`src/rtl/hazard_pkg.sv`:
```
// Shared types and helpers for the LEGv8 hazard controller.
package hazard_pkg;

  typedef enum logic {RUN, MUL_WAIT} hz_state_t;

  typedef enum logic [1:0] {
    FWD_REG = 2'd0,
    FWD_EX  = 2'd1,
    FWD_MEM = 2'd2
  } fwd_sel_t;

  localparam logic [4:0] XZR = 5'd31;

  function automatic fwd_sel_t fwd_pick(
    input logic [4:0] src,
    input logic [4:0] ex_rd,
    input logic       ex_wr,
    input logic [4:0] mem_rd,
    input logic       mem_wr
  );
    fwd_sel_t sel;
    sel = FWD_REG;
    if (src == XZR)
      sel = FWD_REG;
    else if (ex_wr && ex_rd == src)
      sel = FWD_EX;
    else if (mem_wr && mem_rd == src)
      sel = FWD_MEM;
    return sel;
  endfunction

endpackage

```
`src/rtl/hazard_control_mul_stall_timer.sv`:
```
// Down-counter that times the multiply freeze.
module mul_stall_timer #(
  parameter int W = 2
) (
  input  logic         clk,
  input  logic         reset_n,
  input  logic         load,
  input  logic [W-1:0] load_val,
  output logic         zero
);

  logic [W-1:0] cnt;

  always_ff @(posedge clk or negedge reset_n) begin
    if (!reset_n)
      cnt <= '0;
    else if (load)
      cnt <= load_val;
    else if (cnt != '0)
      cnt <= cnt - 1'b1;
  end

  assign zero = (cnt == '0);

endmodule

```
`src/rtl/hazard_control.sv`:
```
// Stall, flush and forwarding control for the 5-stage LEGv8 pipeline.
module hazard_control
  import hazard_pkg::*;
#(
  parameter int MUL_LAT = 4,
  parameter int CNT_W   = 16
) (
  input  logic             clk,
  input  logic             reset_n,
  input  logic [4:0]       id_Aa,
  input  logic [4:0]       id_Ab,
  input  logic             id_use_a,
  input  logic             id_use_b,
  input  logic [4:0]       ex_rd,
  input  logic             ex_wr_en,
  input  logic             ex_is_load,
  input  logic             ex_mul_start,
  input  logic             ex_br_taken,
  input  logic [4:0]       mem_rd,
  input  logic             mem_wr_en,
  output logic             pc_en,
  output logic             ifid_en,
  output logic             ifid_flush,
  output logic             idex_en,
  output logic             idex_bubble,
  output logic             exmem_bubble,
  output logic [1:0]       fwd_a_sel,
  output logic [1:0]       fwd_b_sel,
  output logic [CNT_W-1:0] stall_cnt,
  output logic [CNT_W-1:0] flush_cnt
);

  localparam int TW = (MUL_LAT > 2) ? $clog2(MUL_LAT) : 1;
  // Start cycle freezes too, so MUL_WAIT lasts MUL_LAT-2 cycles.
  localparam logic [TW-1:0] WAIT_LEN =
    TW'((MUL_LAT > 2) ? MUL_LAT - 3 : 0);

  hz_state_t state, next;
  logic      tmr_load;
  logic      tmr_zero;
  logic      br_flush;
  logic      load_use;

  mul_stall_timer #(.W(TW)) u_tmr (
    .clk      (clk),
    .reset_n  (reset_n),
    .load     (tmr_load),
    .load_val (WAIT_LEN),
    .zero     (tmr_zero)
  );

  assign load_use = ex_is_load && ex_wr_en && (ex_rd != XZR) &&
    ((id_use_a && id_Aa == ex_rd) ||
     (id_use_b && id_Ab == ex_rd));

  always_comb begin
    next         = state;
    pc_en        = 1'b1;
    ifid_en      = 1'b1;
    idex_en      = 1'b1;
    ifid_flush   = 1'b0;
    idex_bubble  = 1'b0;
    exmem_bubble = 1'b0;
    tmr_load     = 1'b0;
    br_flush     = 1'b0;
    fwd_a_sel    = fwd_pick(id_Aa, ex_rd, ex_wr_en,
                            mem_rd, mem_wr_en);
    fwd_b_sel    = fwd_pick(id_Ab, ex_rd, ex_wr_en,
                            mem_rd, mem_wr_en);
    if (!reset_n) begin
      next         = RUN;
      pc_en        = 1'b0;
      ifid_en      = 1'b0;
      idex_en      = 1'b0;
      ifid_flush   = 1'b1;
      idex_bubble  = 1'b1;
      exmem_bubble = 1'b1;
      fwd_a_sel    = FWD_REG;
      fwd_b_sel    = FWD_REG;
    end else begin
      unique case (state)
        RUN: begin
          if (ex_br_taken) begin
            ifid_flush  = 1'b1;
            idex_bubble = 1'b1;
            br_flush    = 1'b1;
          end else if (ex_mul_start && MUL_LAT > 1) begin
            pc_en        = 1'b0;
            ifid_en      = 1'b0;
            idex_en      = 1'b0;
            exmem_bubble = 1'b1;
            if (MUL_LAT > 2) begin
              tmr_load = 1'b1;
              next     = MUL_WAIT;
            end
          end else if (load_use) begin
            pc_en       = 1'b0;
            ifid_en     = 1'b0;
            idex_bubble = 1'b1;
          end
        end
        MUL_WAIT: begin
          pc_en        = 1'b0;
          ifid_en      = 1'b0;
          idex_en      = 1'b0;
          exmem_bubble = 1'b1;
          if (tmr_zero)
            next = RUN;
        end
        default: next = RUN;
      endcase
    end
  end

  always_ff @(posedge clk or negedge reset_n) begin
    if (!reset_n) begin
      state     <= RUN;
      stall_cnt <= '0;
      flush_cnt <= '0;
    end else begin
      state <= next;
      if (!pc_en && stall_cnt != '1)
        stall_cnt <= stall_cnt + 1'b1;
      if (br_flush && flush_cnt != '1)
        flush_cnt <= flush_cnt + 1'b1;
    end
  end

endmodule

```
`config.mk`:
```
export PLATFORM = ihp-sg13g2
export DESIGN_NAME = hazard_control
export DESIGN_NICKNAME = d
export VERILOG_FILES = /design/src/rtl/hazard_pkg.sv /design/src/rtl/hazard_control_mul_stall_timer.sv /design/src/rtl/hazard_control.sv
export SDC_FILE = /design/constraint.sdc
export NUM_CORES = 1
export LEC_CHECK = 0
export ABC_AREA = 1
export ABC_CLOCK_PERIOD_IN_PS = 2350
export BUFFER_PORTS_ARGS = -buffer_cell sg13g2_buf_2
export CAP_MARGIN = 5
export CORE_MARGIN = 35
export CORE_UTILIZATION = 55
export CTS_BUF_LIST = sg13g2_buf_2 sg13g2_buf_4 sg13g2_buf_8
export DETAILED_ROUTE_END_ITERATION = 7
export PLACE_DENSITY = 0.83
export SYNTH_ARGS = -nofsm -noshare
export SYNTH_HDL_FRONTEND = slang
export SYNTH_HIERARCHICAL = 1
export SYNTH_SLANG_ARGS = --single-unit
```
`constraint.sdc`:
```
create_clock -name clk -period 2.35 [get_ports clk]
set_clock_uncertainty 0.15 [all_clocks]
set_input_delay 0.235 -clock clk [delete_from_list [all_inputs] [get_ports clk]]
set_output_delay 0.235 -clock clk [all_outputs]
set_load 0.05 [all_outputs]
```
* Word-level counts from Yosys, hierarchy flattened
Cells that the tools add are included.
** Storage, ports and cells
- Flip-flop bits (word level) :: 35
- Input bits :: 29
- Output and inout bits :: 42
** Operators by class
- Add/sub/neg operators :: 3
- Equal/unequal tests :: 11
- Multiplexer cells :: 37
- Bitwise logic cells :: 1
- Reductions and logical operators :: 16
** Operators by type and width (number)
- $add A16 B1 Y16 const B :: 2
- $ne A16 B16 Y1 const B :: 2
- $eq A5 B5 Y1 :: 6
- $mux W1 :: 23
- $mux W2 :: 10
- $logic_and A1 B1 Y1 :: 11
- $eq A5 B5 Y1 const B :: 2
- $pmux W1 S2 :: 4
- $ne A5 B5 Y1 const B :: 1
- $reduce_bool A2 Y1 :: 2
- $logic_not A2 Y1 :: 1
- $sub A2 B1 Y2 const B :: 1
- $logic_not A1 Y1 :: 1
- $logic_or A1 B1 Y1 :: 1
- $not A1 Y1 :: 1

* Logic depth before layout (Yosys ltp)
Gate-level depths: netlist of run 1.
- Depth in word-level cells :: 11
- Depth in mapped cells :: 12
- Gate-level depth less buffers :: 12

* By module
Netlist of run 1, hierarchy kept.
** Modules (own cells, without submodules)
- hazard_control :: times used 1, cells each 291, area an instance 4062.4 sq um
- mul_stall_timer :: times used 1, cells each 11, area an instance 168.7 sq um

* Least setup slack after synthesis of run 1
Ideal clock, no wire load.
- Path type :: in2out
- From :: input reset_n
- To :: output pc_en
- Arrival :: 1.636 ns
- Required time :: 1.965 ns
- Setup slack :: 0.329 ns
- Cell stages on the path :: 6
- Cell sequence :: nand2b_1 > nor2_1 > nand2_1 > buf_1 > inv_1 > buf_1
** On the way
- Word-level cells in the longest chain between the ends :: 1
** Ends and longest elaborated chain
- start, declared :: line hazard_control.sv:9 : input logic reset_n,
- $mux W1
- end, declared :: line hazard_control.sv:21 : output logic pc_en,
No other way between the ends.

* Worst setup path after layout of run 1
- From :: register flush_cnt[0]
- To :: register flush_cnt[5]
** On the way
- Word-level cells in the longest chain between the ends :: 2
** Ends and longest elaborated chain
- start, declared :: line hazard_control.sv:30 : output logic [CNT_W-1:0] flush_cnt
- start signal, assigned :: line hazard_control.sv:125 : flush_cnt <= flush_cnt + 1'b1;
- branches (longest 2 deep; another with $add A16 B1 Y16)
Parallel ways; which one is timed is not known.
A chain may end at the register's enable or synchronous reset.

==> metrics.md, run 1 <==
| Metric | Value |
|---|---|
| Status | completed |
| Initial antenna violation count | 0 |
| Crit path buf inv count | 3 |
| R2R setup slack | 210 ps |
| Htree depth | 3 |
| Post-Synthesis Cell Area | approximately 4200 µm² |
| Final worst path period share | 0.910 |
| Synth Net Count | 331 |
| Gp weighted congestion | between 0.5 and 0.6 |
| Max-fanout violation count | 0 |
| Via count | approximately 2,100 |
| Syn avg cell area | about 14 µm² |
| Initial core utilization | 0.582 |
| CP max-delay cell | dfrbpq_1 |
| Pre-CTS setup slack | ~150 ps |
| Seq/Total Area, Yosys | 0.405 |
| Routed vias/inst | about 5.4 |
| Antenna viol nets, final | 0 |
| Die area | between 20,000 and 25,000 µm² |
| Max FO, Critical Path | 8 |
| Clk slew on worst S/H paths | 40 ps |
| R2R cell count | 12 |
| Crit path launch type | register |
| Hold_buf cts | 0 |
| Clock Latency Late Sink | ~220 ps |
| Vias in the first global route | around 2,200 |
| Sequential Area | 1710 µm² |
| HPWL Detailed | about 7.8 mm |
| CP peak stage delay | around 240 ps |
| CTS Buf Count | 9 |
| Drt pass-1 iters | 4 |
| Syn-to-layout area delta | 19.5% |
| Critical Path AT | 2100 ps |
| Yosys reg bits | 35 |
| Crit. End Element | register |
| CTS tree | built |
| Clk sink count | 35 |
| Static Leakage | roughly 170 nW |
| Final setup violating endpoints | 0 |
| TNS Setup | 0 ps |
| Max-cap violation count | 0 |
| VDD IR-drop max | 3070 µV |
| Final net count | 423 |
| First-pass GRT wire length | between 10 and 15 mm |
| Share of post-route cells with drive strength above 1 | 0.312 |
| WP data required | 2310 ps |
| Worst rel slew slack | 0.912 |
| Die Y | ~160 µm |
| Gr usage total | 0.0508 |
| Design area | between 5000 and 6000 µm² |
| Yosys top cell area share | 0.405 |
| Pwr/cell area | around 330 nW/µm² |
| Number of warnings issued by yosys | 4 |
| Setup Crit Path Kind | register to register |
| Post-route total power | approximately 1.7 mW |
| Dpl cell area | 4870 µm² |
| Post-Route WL | between 9 and 10 mm |
| Die X | about 160 µm |
| CTS Buffer Depth | 2 |
| FF-to-FF End | flush_cnt[5] |
| Post-synthesis cell count | 302 |
| Area contributors post-synth | dfrbpq_1 41%, nand3_1 9.2%, nand2_2 8.7% |
| Post-synth top area cell | dfrbpq_1 |
| Crit path cell chain | nand2_2 -> nor3_2 -> nand4_1 -> buf_2 -> nor3_2 -> nand3_1 -> nor3_2 -> nand3_1 -> buf_1 -> buf_1 -> nand3_1 -> nand2_2 |
| PortBufs | 70 |
| Unique masters post-synth | 26 |
| Iter 0 DRT Violations | ~150 |
| FP Rows | 22 |
| Area of the multi-input gates | about 2200 µm² |
| RSZ-0062 raised after global routing | no |
| Core area | about 7300 µm² |
| Synth top cells by count | 47 x nand2_1, 43 x nand3_1, 35 x dfrbpq_1 |
| Kind of cell adding the most delay to the critical path | simple AND/OR/NAND/NOR gates |
| Slew @ Worst Pin | about 220 ps |
| Antenna Diode Count | 0 |
| Post-route minimum period | between 2000 and 2500 ps |
| Largest net degree at the start of global routing | 9 |
| Total gr overflow | 0 |
| Max-slew violations | 0 |
| Reg-to-reg critical path startpoint | flush_cnt[0] |
| Final hold viol count | 0 |
| # Taps | 0 |
| # DRC | 0 |
| CTS Root Cell | buf_4 |
| WL/cell | between 20 and 25 µm |
| I/O pins | 71 |
| Fmax | about 470 MHz |
| Most common cell in the synthesized netlist | nand2_1 |
| Fillers | approximately 370 |
| Final worst slack | around 210 ps |
| Primary FF master, synth | dfrbpq_1 |
| HP Class | primary input to asynchronous set/reset pin |
[power breakdown]
part / internal [mW] / switching (mW)
sequential: 0.904 / 0.0593
clock: 0.147 / 0.140
combinational: 0.146 / 0.274
[cell families (layout without fill, tap and decap cells)]
| group | Yosys count | count (layout) | synth area share |
|---|---|---|---|
| XOR/XNOR | 30 | 30 | 0.103 |
| other | 2 | 2 | 0.00343 |
| AND/OR/NAND/NOR | 168 | 168 | 0.363 |
| buffers and inverters | 43 | 138 | 0.0729 |
| AO/OA/AOI/OAI | 24 | 24 | 0.0523 |
| flip-flops | 35 | 35 | 0.405 |
[routing by layer]
metal	wire length, µm	global-route usage
Metal2	4760	0.123
Metal3	4300	0.0840
Metal4	225	0
Metal5	0	0
[worst max-delay path by stage]
| stage | end | depth (start not counted) | startpoint |
|---|---|---|---|
| after CTS | flush_cnt[5] | 11 | flush_cnt[0] |
| after floorplan | pc_en | 6 | reset_n |
| after global routing | flush_cnt[5] | 12 | flush_cnt[0] |
| after global placement | flush_cnt[5] | 11 | flush_cnt[0] |
| after detailed placement | flush_cnt[5] | 11 | flush_cnt[0] |
| final | flush_cnt[5] | 12 | flush_cnt[0] |
[sequential cells by signal, summed over array words and instances (netlist names)]
signal     cells
flush_cnt     16
stall_cnt     16
state          1
u_tmr/cnt      2
[worst reg2reg max path, stage delays in order (launching register included)]
cell      delay [ps]
dfrbpq_1         240
nand2_2          100
nor3_2           160
nand4_1          150
buf_2            120
nor3_2           130
nand3_1          210
nor3_2           160
nand3_1          150
buf_1            170
buf_1            160
nand3_1           80
nand2_2           50
[stage by stage]
step	hold slack (ps)	utilization	cells
2_1_floorplan	124	-	302
3_3_place_gp	141	0.671	380
3_5_place_dp	148	0.671	380
4_1_cts	82.0	0.693	394
5_1_grt	76.1	0.696	397
6_report	97.1	0.696	397
[cell type report]
| cell class | count | area share |
|---|---|---|
| Sequential cell | 35 | 0.339 |
| Inverter | 35 | 0.0388 |
| Timing Repair Buffer | 89 | 0.154 |
| Clock inverter | 5 | 0.00538 |
| Clock buffer | 9 | 0.0258 |
| Multi-Input combinational cell | 222 | 0.434 |
| Tie cell | 2 | 0.00287 |
[layout by cell type, fill, tap and decap left out]
cell type / instances
tielo: 1
buf_1: 16
xor2_1: 18
nor2b_1: 12
buf_2: 73
nand3_1: 43
dfrbpq_1: 35
nand2_2: 34
inv_4: 1
buf_4: 9
nand4_1: 3
a22oi_1: 2
o21ai_1: 12
inv_1: 39
nand2_1: 47
nor2b_2: 1
nor2_1: 12
nor3_2: 5
nand2b_1: 1
a21oi_1: 10
xnor2_1: 12
tiehi: 1
nor4_1: 3
nor2_2: 1
nor3_1: 5
and4_1: 1
[what timing repair did]
action / in CTS / in global routing
setup buffers: 0 / 3
endpoints found under the hold margin: 0 / 0
gates resized for setup: 0 / 0
endpoints found under the setup margin: 0 / 9
Power figures use the tool's default switching activity.
==> inputs of run 2 (changes only) <==
--- a/config.mk
+++ b/config.mk
@@ -6,14 +6,14 @@
 export NUM_CORES = 1
 export LEC_CHECK = 0
 export ABC_AREA = 1
-export ABC_CLOCK_PERIOD_IN_PS = 2350
+export ABC_CLOCK_PERIOD_IN_PS = 1900
 export BUFFER_PORTS_ARGS = -buffer_cell sg13g2_buf_2
 export CAP_MARGIN = 5
 export CORE_MARGIN = 35
-export CORE_UTILIZATION = 55
+export CORE_UTILIZATION = 50
 export CTS_BUF_LIST = sg13g2_buf_2 sg13g2_buf_4 sg13g2_buf_8
 export DETAILED_ROUTE_END_ITERATION = 7
-export PLACE_DENSITY = 0.83
+export PLACE_DENSITY = 0.8
 export SYNTH_ARGS = -nofsm -noshare
 export SYNTH_HDL_FRONTEND = slang
 export SYNTH_HIERARCHICAL = 1
==> constraint.sdc (replaced) <==
create_clock -name clk -period 1.9 [get_ports clk]
set_clock_uncertainty 0.15 [all_clocks]
set_input_delay 0.19 -clock clk [delete_from_list [all_inputs] [get_ports clk]]
set_output_delay 0.19 -clock clk [all_outputs]
set_load 0.05 [all_outputs]
==> metrics.md, run 2 (synthesized netlist as in run 1, its figures left out) <==
| Metric | Value |
|---|---|
| Via count | 2,225 (+4.6%) |
| CTS Buffer Depth | 2 (unchanged) |
| Sequential power share | 0.571 (-0.006) |
| Final net count | 440 (+4.0%) |
| I/O pins | 71 (unchanged) |
| Antenna viol nets, final | 0 (unchanged) |
| Htree depth | 3 (unchanged) |
| Post-route total power | 2.12 mW (+27%) |
| HP Class | primary input to register |
| Metal4 wire len | 375 µm (+67%) |
| Biggest regs | flush_cnt (16), stall_cnt (16), u_tmr/cnt (2) |
| WL/cell | 23.7 µm (+1.5%) |
| # DRC | 0 (unchanged) |
| Die area | 26,200 µm² (+5.5%) |
| Vias in the first global route | 2,201 (+1.8%) |
| Crit. End Element | register |
| FP Rows | 23 (+4.5%) |
| Iter 0 DRT Violations | 145 (-5.8%) |
| Gp weighted congestion | 0.571 (about the same) |
| First-pass GRT wire length | 14.3 mm (+3.1%) |
| Clk slew on worst S/H paths | 40 ps (about the same) |
| Die Y | 162 µm (+2.7%) |
| WP data required | 1850 ps (-460 ps) |
| Core area | 7970 µm² (+9.7%) |
| Syn-to-layout area delta | 23.8% |
| DR WL Metal3 | 4.39 mm (+2.3%) |
| Final hold viol count | 0 (unchanged) |
| Max-slew violations | 0 (unchanged) |
| Internal | 1.52 mW (+27%) |
| Commonest non-fill, non-tap cell in the layout | buf_2 |
| HPWL Detailed | 7.97 mm (+2.7%) |
| Static Leakage | 204 nW (+23%) |
| Status | completed |
| Max FO, Critical Path | 5 (-3) |
| Sw frac | 0.282 (-0.00172) |
| Clk sink count | 35 (unchanged) |
| Fillers | 396 (+8.5%) |
| TNS Setup | 0 ps (unchanged) |
| Final worst path period share | 0.977 (+0.0668) |
| CTS tree | built |
| Pwr/cell area | 404 nW/µm² (+22%) |
| Sw Pwr | 0.597 mW (+26%) |
| Largest net degree at the start of global routing | 9 (unchanged) |
| Max-fanout violation count | 0 (unchanged) |
| Gr usage total | 0.0492 (-0.00159) |
| Drt pass-1 iters | 4 (unchanged) |
| Clock power frac | 0.178 (+0.006) |
| Slew @ Worst Pin | 231 ps (+9.63 ps) |
| Routed length on Metal2 | 5.11 mm (+7.2%) |
| Fmax | 539 MHz (+15%) |
| Antenna Diode Count | 0 (unchanged) |
| Die X | 162 µm (+2.7%) |
| Worst rel slew slack | 0.908 (-0.00384) |
| Post-Route WL | 9.88 mm (+6.4%) |
| Setup Crit Path Kind | register to register |
| # Taps | 0 (unchanged) |
| Total gr overflow | 0 (unchanged) |
| Logic pwr share | 0.250 (about the same) |
| Most frequent cells in the layout | 75 x buf_2, 47 x nand2_1, 43 x nand3_1 |
| Initial core utilization | 0.531 (-0.0516) |
| VDD IR-drop max | 5650 µV (+84%) |
| PortBufs | 70 (unchanged) |
| Max-cap violation count | 0 (unchanged) |
| CTS Root Cell | buf_4 |
| Hold_buf cts | 0 (unchanged) |
| CTS Buf Count | 9 (unchanged) |
| Share of post-route cells with drive strength above 1 | 0.329 (+0.0170) |
| Routed vias/inst | 5.35 (-0.22%) |
| Final setup violating endpoints | 0 (unchanged) |
| Initial antenna violation count | 0 (unchanged) |
| Clock Latency Late Sink | 220 ps (about the same) |
| Critical Path AT | 1810 ps (-290 ps) |
| Final Util | 0.657 (-0.0386) |
| Crit path launch type | register |
| Post-route minimum period | 1860 ps (-283 ps) |
run 2: what timing repair did:
action                     CTS  global route
resized for setup            0             2
setup buffers                0            14
setup endpoints to repair    0            19
run 2: path summary, 6_finish.rpt:
path	startpoint	end	slack, ps	cells past startpoint
min reg2reg	flush_cnt[3]	flush_cnt[3]	150	2
min	ex_br_taken	state	140	4
max reg2reg	stall_cnt[0]	stall_cnt[6]	40	11
min in group asynchronous	reset_n	u_tmr/cnt[1]	220	2
max in group asynchronous	reset_n	stall_cnt[15]	880	4
max	stall_cnt[0]	stall_cnt[6]	40	11
run 2: layout make-up:
class                   count  area (µm²)  area share
clock buffers              11         149      0.0284
clock inverters             5        27.2     0.00520
repair buffers            106         925       0.177
multi-input cells         222        2200       0.419
inverters                  35         196      0.0374
flip-flops and latches     35        1730       0.330
tie cells                   2        14.5     0.00277
run 2: stage by stage:
step           area, µm²  std cells  hold WS [ps]  setup WS, ps
2_1_floorplan       4250        302           124          26.3
6_report            5240        416           144          43.8
3_5_place_dp        4950        386           139          49.1
4_1_cts             5130        402           122          36.0
5_1_grt             5240        416           142         -78.3
3_3_place_gp        4950        386           137           162
run 2: power by group through the flow:
| stage | clock network (mW) | logic, mW | registers [mW] |
|---|---|---|---|
| finish | 0.377 | 0.530 | 1.21 |
| global route | 0.418 | 0.577 | 1.22 |
| CTS | 0.393 | 0.536 | 1.21 |
| detailed placement | 0 | 0.534 | 1.22 |
| global placement | 0 | 0.529 | 1.22 |
| floorplan | 0 | 0.220 | 1.36 |
run 2: metal layers:
layer | global-route usage | part of all wire
Metal2 | 0.119 | 0.52
Metal5 | 0 | 0
Metal3 | 0.0815 | 0.44
Metal4 | 0 | 0.038
run 2: critical path: stages (launching register included):
cell      delay (ps)
dfrbpq_2         220
nand2_2           80
nor3_2           160
nand4_1          190
nor3_2           120
nand4_1          200
nor2b_2          110
nand3_1          190
nand2_2          110
buf_4            130
nand2_2           40
nand2_1           30
==> inputs of run 3 (changes only) <==
--- a/config.mk
+++ b/config.mk
@@ -14,6 +14,7 @@
 export CTS_BUF_LIST = sg13g2_buf_2 sg13g2_buf_4 sg13g2_buf_8
 export DETAILED_ROUTE_END_ITERATION = 7
 export PLACE_DENSITY = 0.8
+export SETUP_SLACK_MARGIN = 0.1
 export SYNTH_ARGS = -nofsm -noshare
 export SYNTH_HDL_FRONTEND = slang
 export SYNTH_HIERARCHICAL = 1
==> metrics.md, run 3 (synthesized netlist as in run 1, its figures left out) <==
| Metric | Value |
|---|---|
| Initial core utilization | 0.531 (unchanged) |
| Static Leakage | 193 nW (-5.3%) |
| Crit path launch type | register |
| Antenna viol nets, final | 0 (unchanged) |
| WL/cell | 23.7 µm (about the same) |
| Syn-to-layout area delta | 26.9% |
| R2R cell count | 14 (+3) |
| Max-slew violations | 0 (unchanged) |
| Sequential Area | 1730 µm² (unchanged) |
| Post-route minimum period | 1760 ps (-98.6 ps) |
| Initial antenna violation count | 0 (unchanged) |
| Max-cap violation count | 0 (unchanged) |
| Placed cells | 385 (-0.26%) |
| Via count | 2,310 (+3.8%) |
| Clock Latency Late Sink | 220 ps (about the same) |
| Die X | 162 µm (unchanged) |
| Post-Route WL | 10.3 mm (+3.9%) |
| VDD IR-drop max | 3840 µV (-32%) |
| Critical Path AT | 1710 ps (-100 ps) |
| Setup Crit Path Kind | register to register |
| Drt pass-1 iters | 4 (unchanged) |
| Slew @ Worst Pin | 270 ps (+38.8 ps) |
| Share of post-route cells with drive strength above 1 | 0.324 (-0.00525) |
| Iter 0 DRT Violations | 139 (-4.1%) |
| Clk sink count | 35 (unchanged) |
| Core area | 7970 µm² (unchanged) |
| Gp weighted congestion | 0.575 (+0.61%) |
| I/O pins | 71 (unchanged) |
| # DRC | 0 (unchanged) |
| Biggest regs | flush_cnt (16), stall_cnt (16), u_tmr/cnt (2) |
| Die area | 26,200 µm² (unchanged) |
| Max-fanout violation count | 0 (unchanged) |
| Vias in the first global route | 2,258 (+2.6%) |
| Area of the multi-input gates | 2200 µm² (unchanged) |
| # Taps | 0 (unchanged) |
| Reg-to-reg critical path startpoint | stall_cnt[1] |
| RSZ-0062 raised after global routing | yes |
| Largest net degree at the start of global routing | 9 (unchanged) |
| Most frequent cells in the layout | 78 x buf_2, 47 x nand2_1, 44 x buf_1 |
| PortBufs | 70 (unchanged) |
| Fmax | 569 MHz (+5.6%) |
| Fillers | 402 (+1.5%) |
| Fin cells | 432 (+3.8%) |
| Die Y | 162 µm (unchanged) |
| First-pass GRT wire length | 14.8 mm (+3.3%) |
| WP data required | 1850 ps (about the same) |
| Hold_buf cts | 0 (unchanged) |
| CTS Root Cell | buf_4 |
| Final hold viol count | 0 (unchanged) |
| Gr usage total | 0.0503 (+0.00108) |
| Total gr overflow | 0 (unchanged) |
| FF-to-FF End | stall_cnt[12] |
| FP Rows | 23 (unchanged) |
| Antenna Diode Count | 0 (unchanged) |
| CTS tree | built |
| Routed vias/inst | 5.35 (about the same) |
| CTS Buffer Depth | 2 (unchanged) |
| Final worst path period share | 0.925 (-0.0519) |
| Final setup violating endpoints | 0 (unchanged) |
| Status | completed |
| Post-route total power | 2.15 mW (+1.6%) |
| CTS Buf Count | 9 (unchanged) |
| Crit. End Element | register |
| HP Class | primary input to asynchronous set/reset pin |
| R2R setup slack | 140 ps (+100 ps) |
| Clk slew on worst S/H paths | 40 ps (about the same) |
| Htree depth | 3 (unchanged) |
| HPWL Detailed | 8.12 mm (+1.8%) |
| Commonest non-fill, non-tap cell in the layout | buf_2 |
| Crit path to | stall_cnt[12] |
| Final net count | 456 (+3.6%) |
| Setup crit start | stall_cnt[1] |
| Worst rel slew slack | 0.892 (-0.0155) |
| Max FO, Critical Path | 4 (-1) |
| Pwr/cell area | 401 nW/µm² (-0.89%) |
run 3: changes by cell type in the layout (fill, tap and decap cells not counted), sizes merged:
cell | before | now
buf | 117 | 133
run 3: through the flow:
stage | area (µm²) | utilization | setup WS, ps | hold WS [ps] | setup TNS (ps)
4_1_cts | 5180 | 0.650 | 129 | 50.5 | 0
2_1_floorplan | 4250 | - | 26.3 | 124 | 0
3_3_place_gp | 4950 | 0.621 | 159 | 135 | 0
5_1_grt | 5370 | 0.674 | -2.82 | 53.9 | -2.82
3_5_place_dp | 4950 | 0.621 | 50.5 | 137 | 0
6_report | 5370 | 0.674 | 142 | 62.2 | 0
run 3: timing repair:
action | 4_1_cts | 5_1_grt
endpoints found under the setup margin | 16 | 24
setup buffers | 8 | 23
resized for setup | 0 | 5
pin swaps | 2 | 7
run 3: worst min path at each step:
| stage | start | end | slack (ps) |
|---|---|---|---|
| finish | reset_n | stall_cnt[8] | 60 |
| global route | reset_n | stall_cnt[8] | 50 |
| CTS | reset_n | stall_cnt[8] | 50 |
| detailed placement | flush_cnt[3] | flush_cnt[3] | 140 |
| global placement | stall_cnt[3] | stall_cnt[3] | 130 |
| floorplan | state | state | 120 |
run 3: where the power goes:
part / total, mW / switching [mW] / internal, mW
sequential: 1.20 / 0.0701 / 1.13
clock: 0.382 / 0.180 / 0.201
combinational: 0.568 / 0.364 / 0.204
run 3: layout make-up:
type | instances | area share
tie cells | 2 | 0.00270
flip-flops and latches | 35 | 0.322
repair buffers | 122 | 0.197
clock buffers | 11 | 0.0277
clock inverters | 5 | 0.00507
multi-input cells | 222 | 0.409
inverters | 35 | 0.0365
run 3: routing by layer:
layer | track usage | up-vias | wire length, µm
Metal1 | - | 1253 | -
Metal2 | 0.121 | 1007 | 5400
Metal3 | 0.0837 | 50 | 4630
Metal4 | 0 | 0 | 221
Metal5 | 0 | - | 0
run 3: worst max-delay path, stage by stage (launching register included):
cell and delay (ps):
dfrbpq_2 210, nand2_2 70, nor3_2 100, nand4_1 160, nor3_2 130, nand4_1 160, buf_1 110, buf_1 70
buf_1 70, buf_1 60, buf_1 60, buf_1 70, xnor2_1 70, nand3_1 90, nand2_1 50
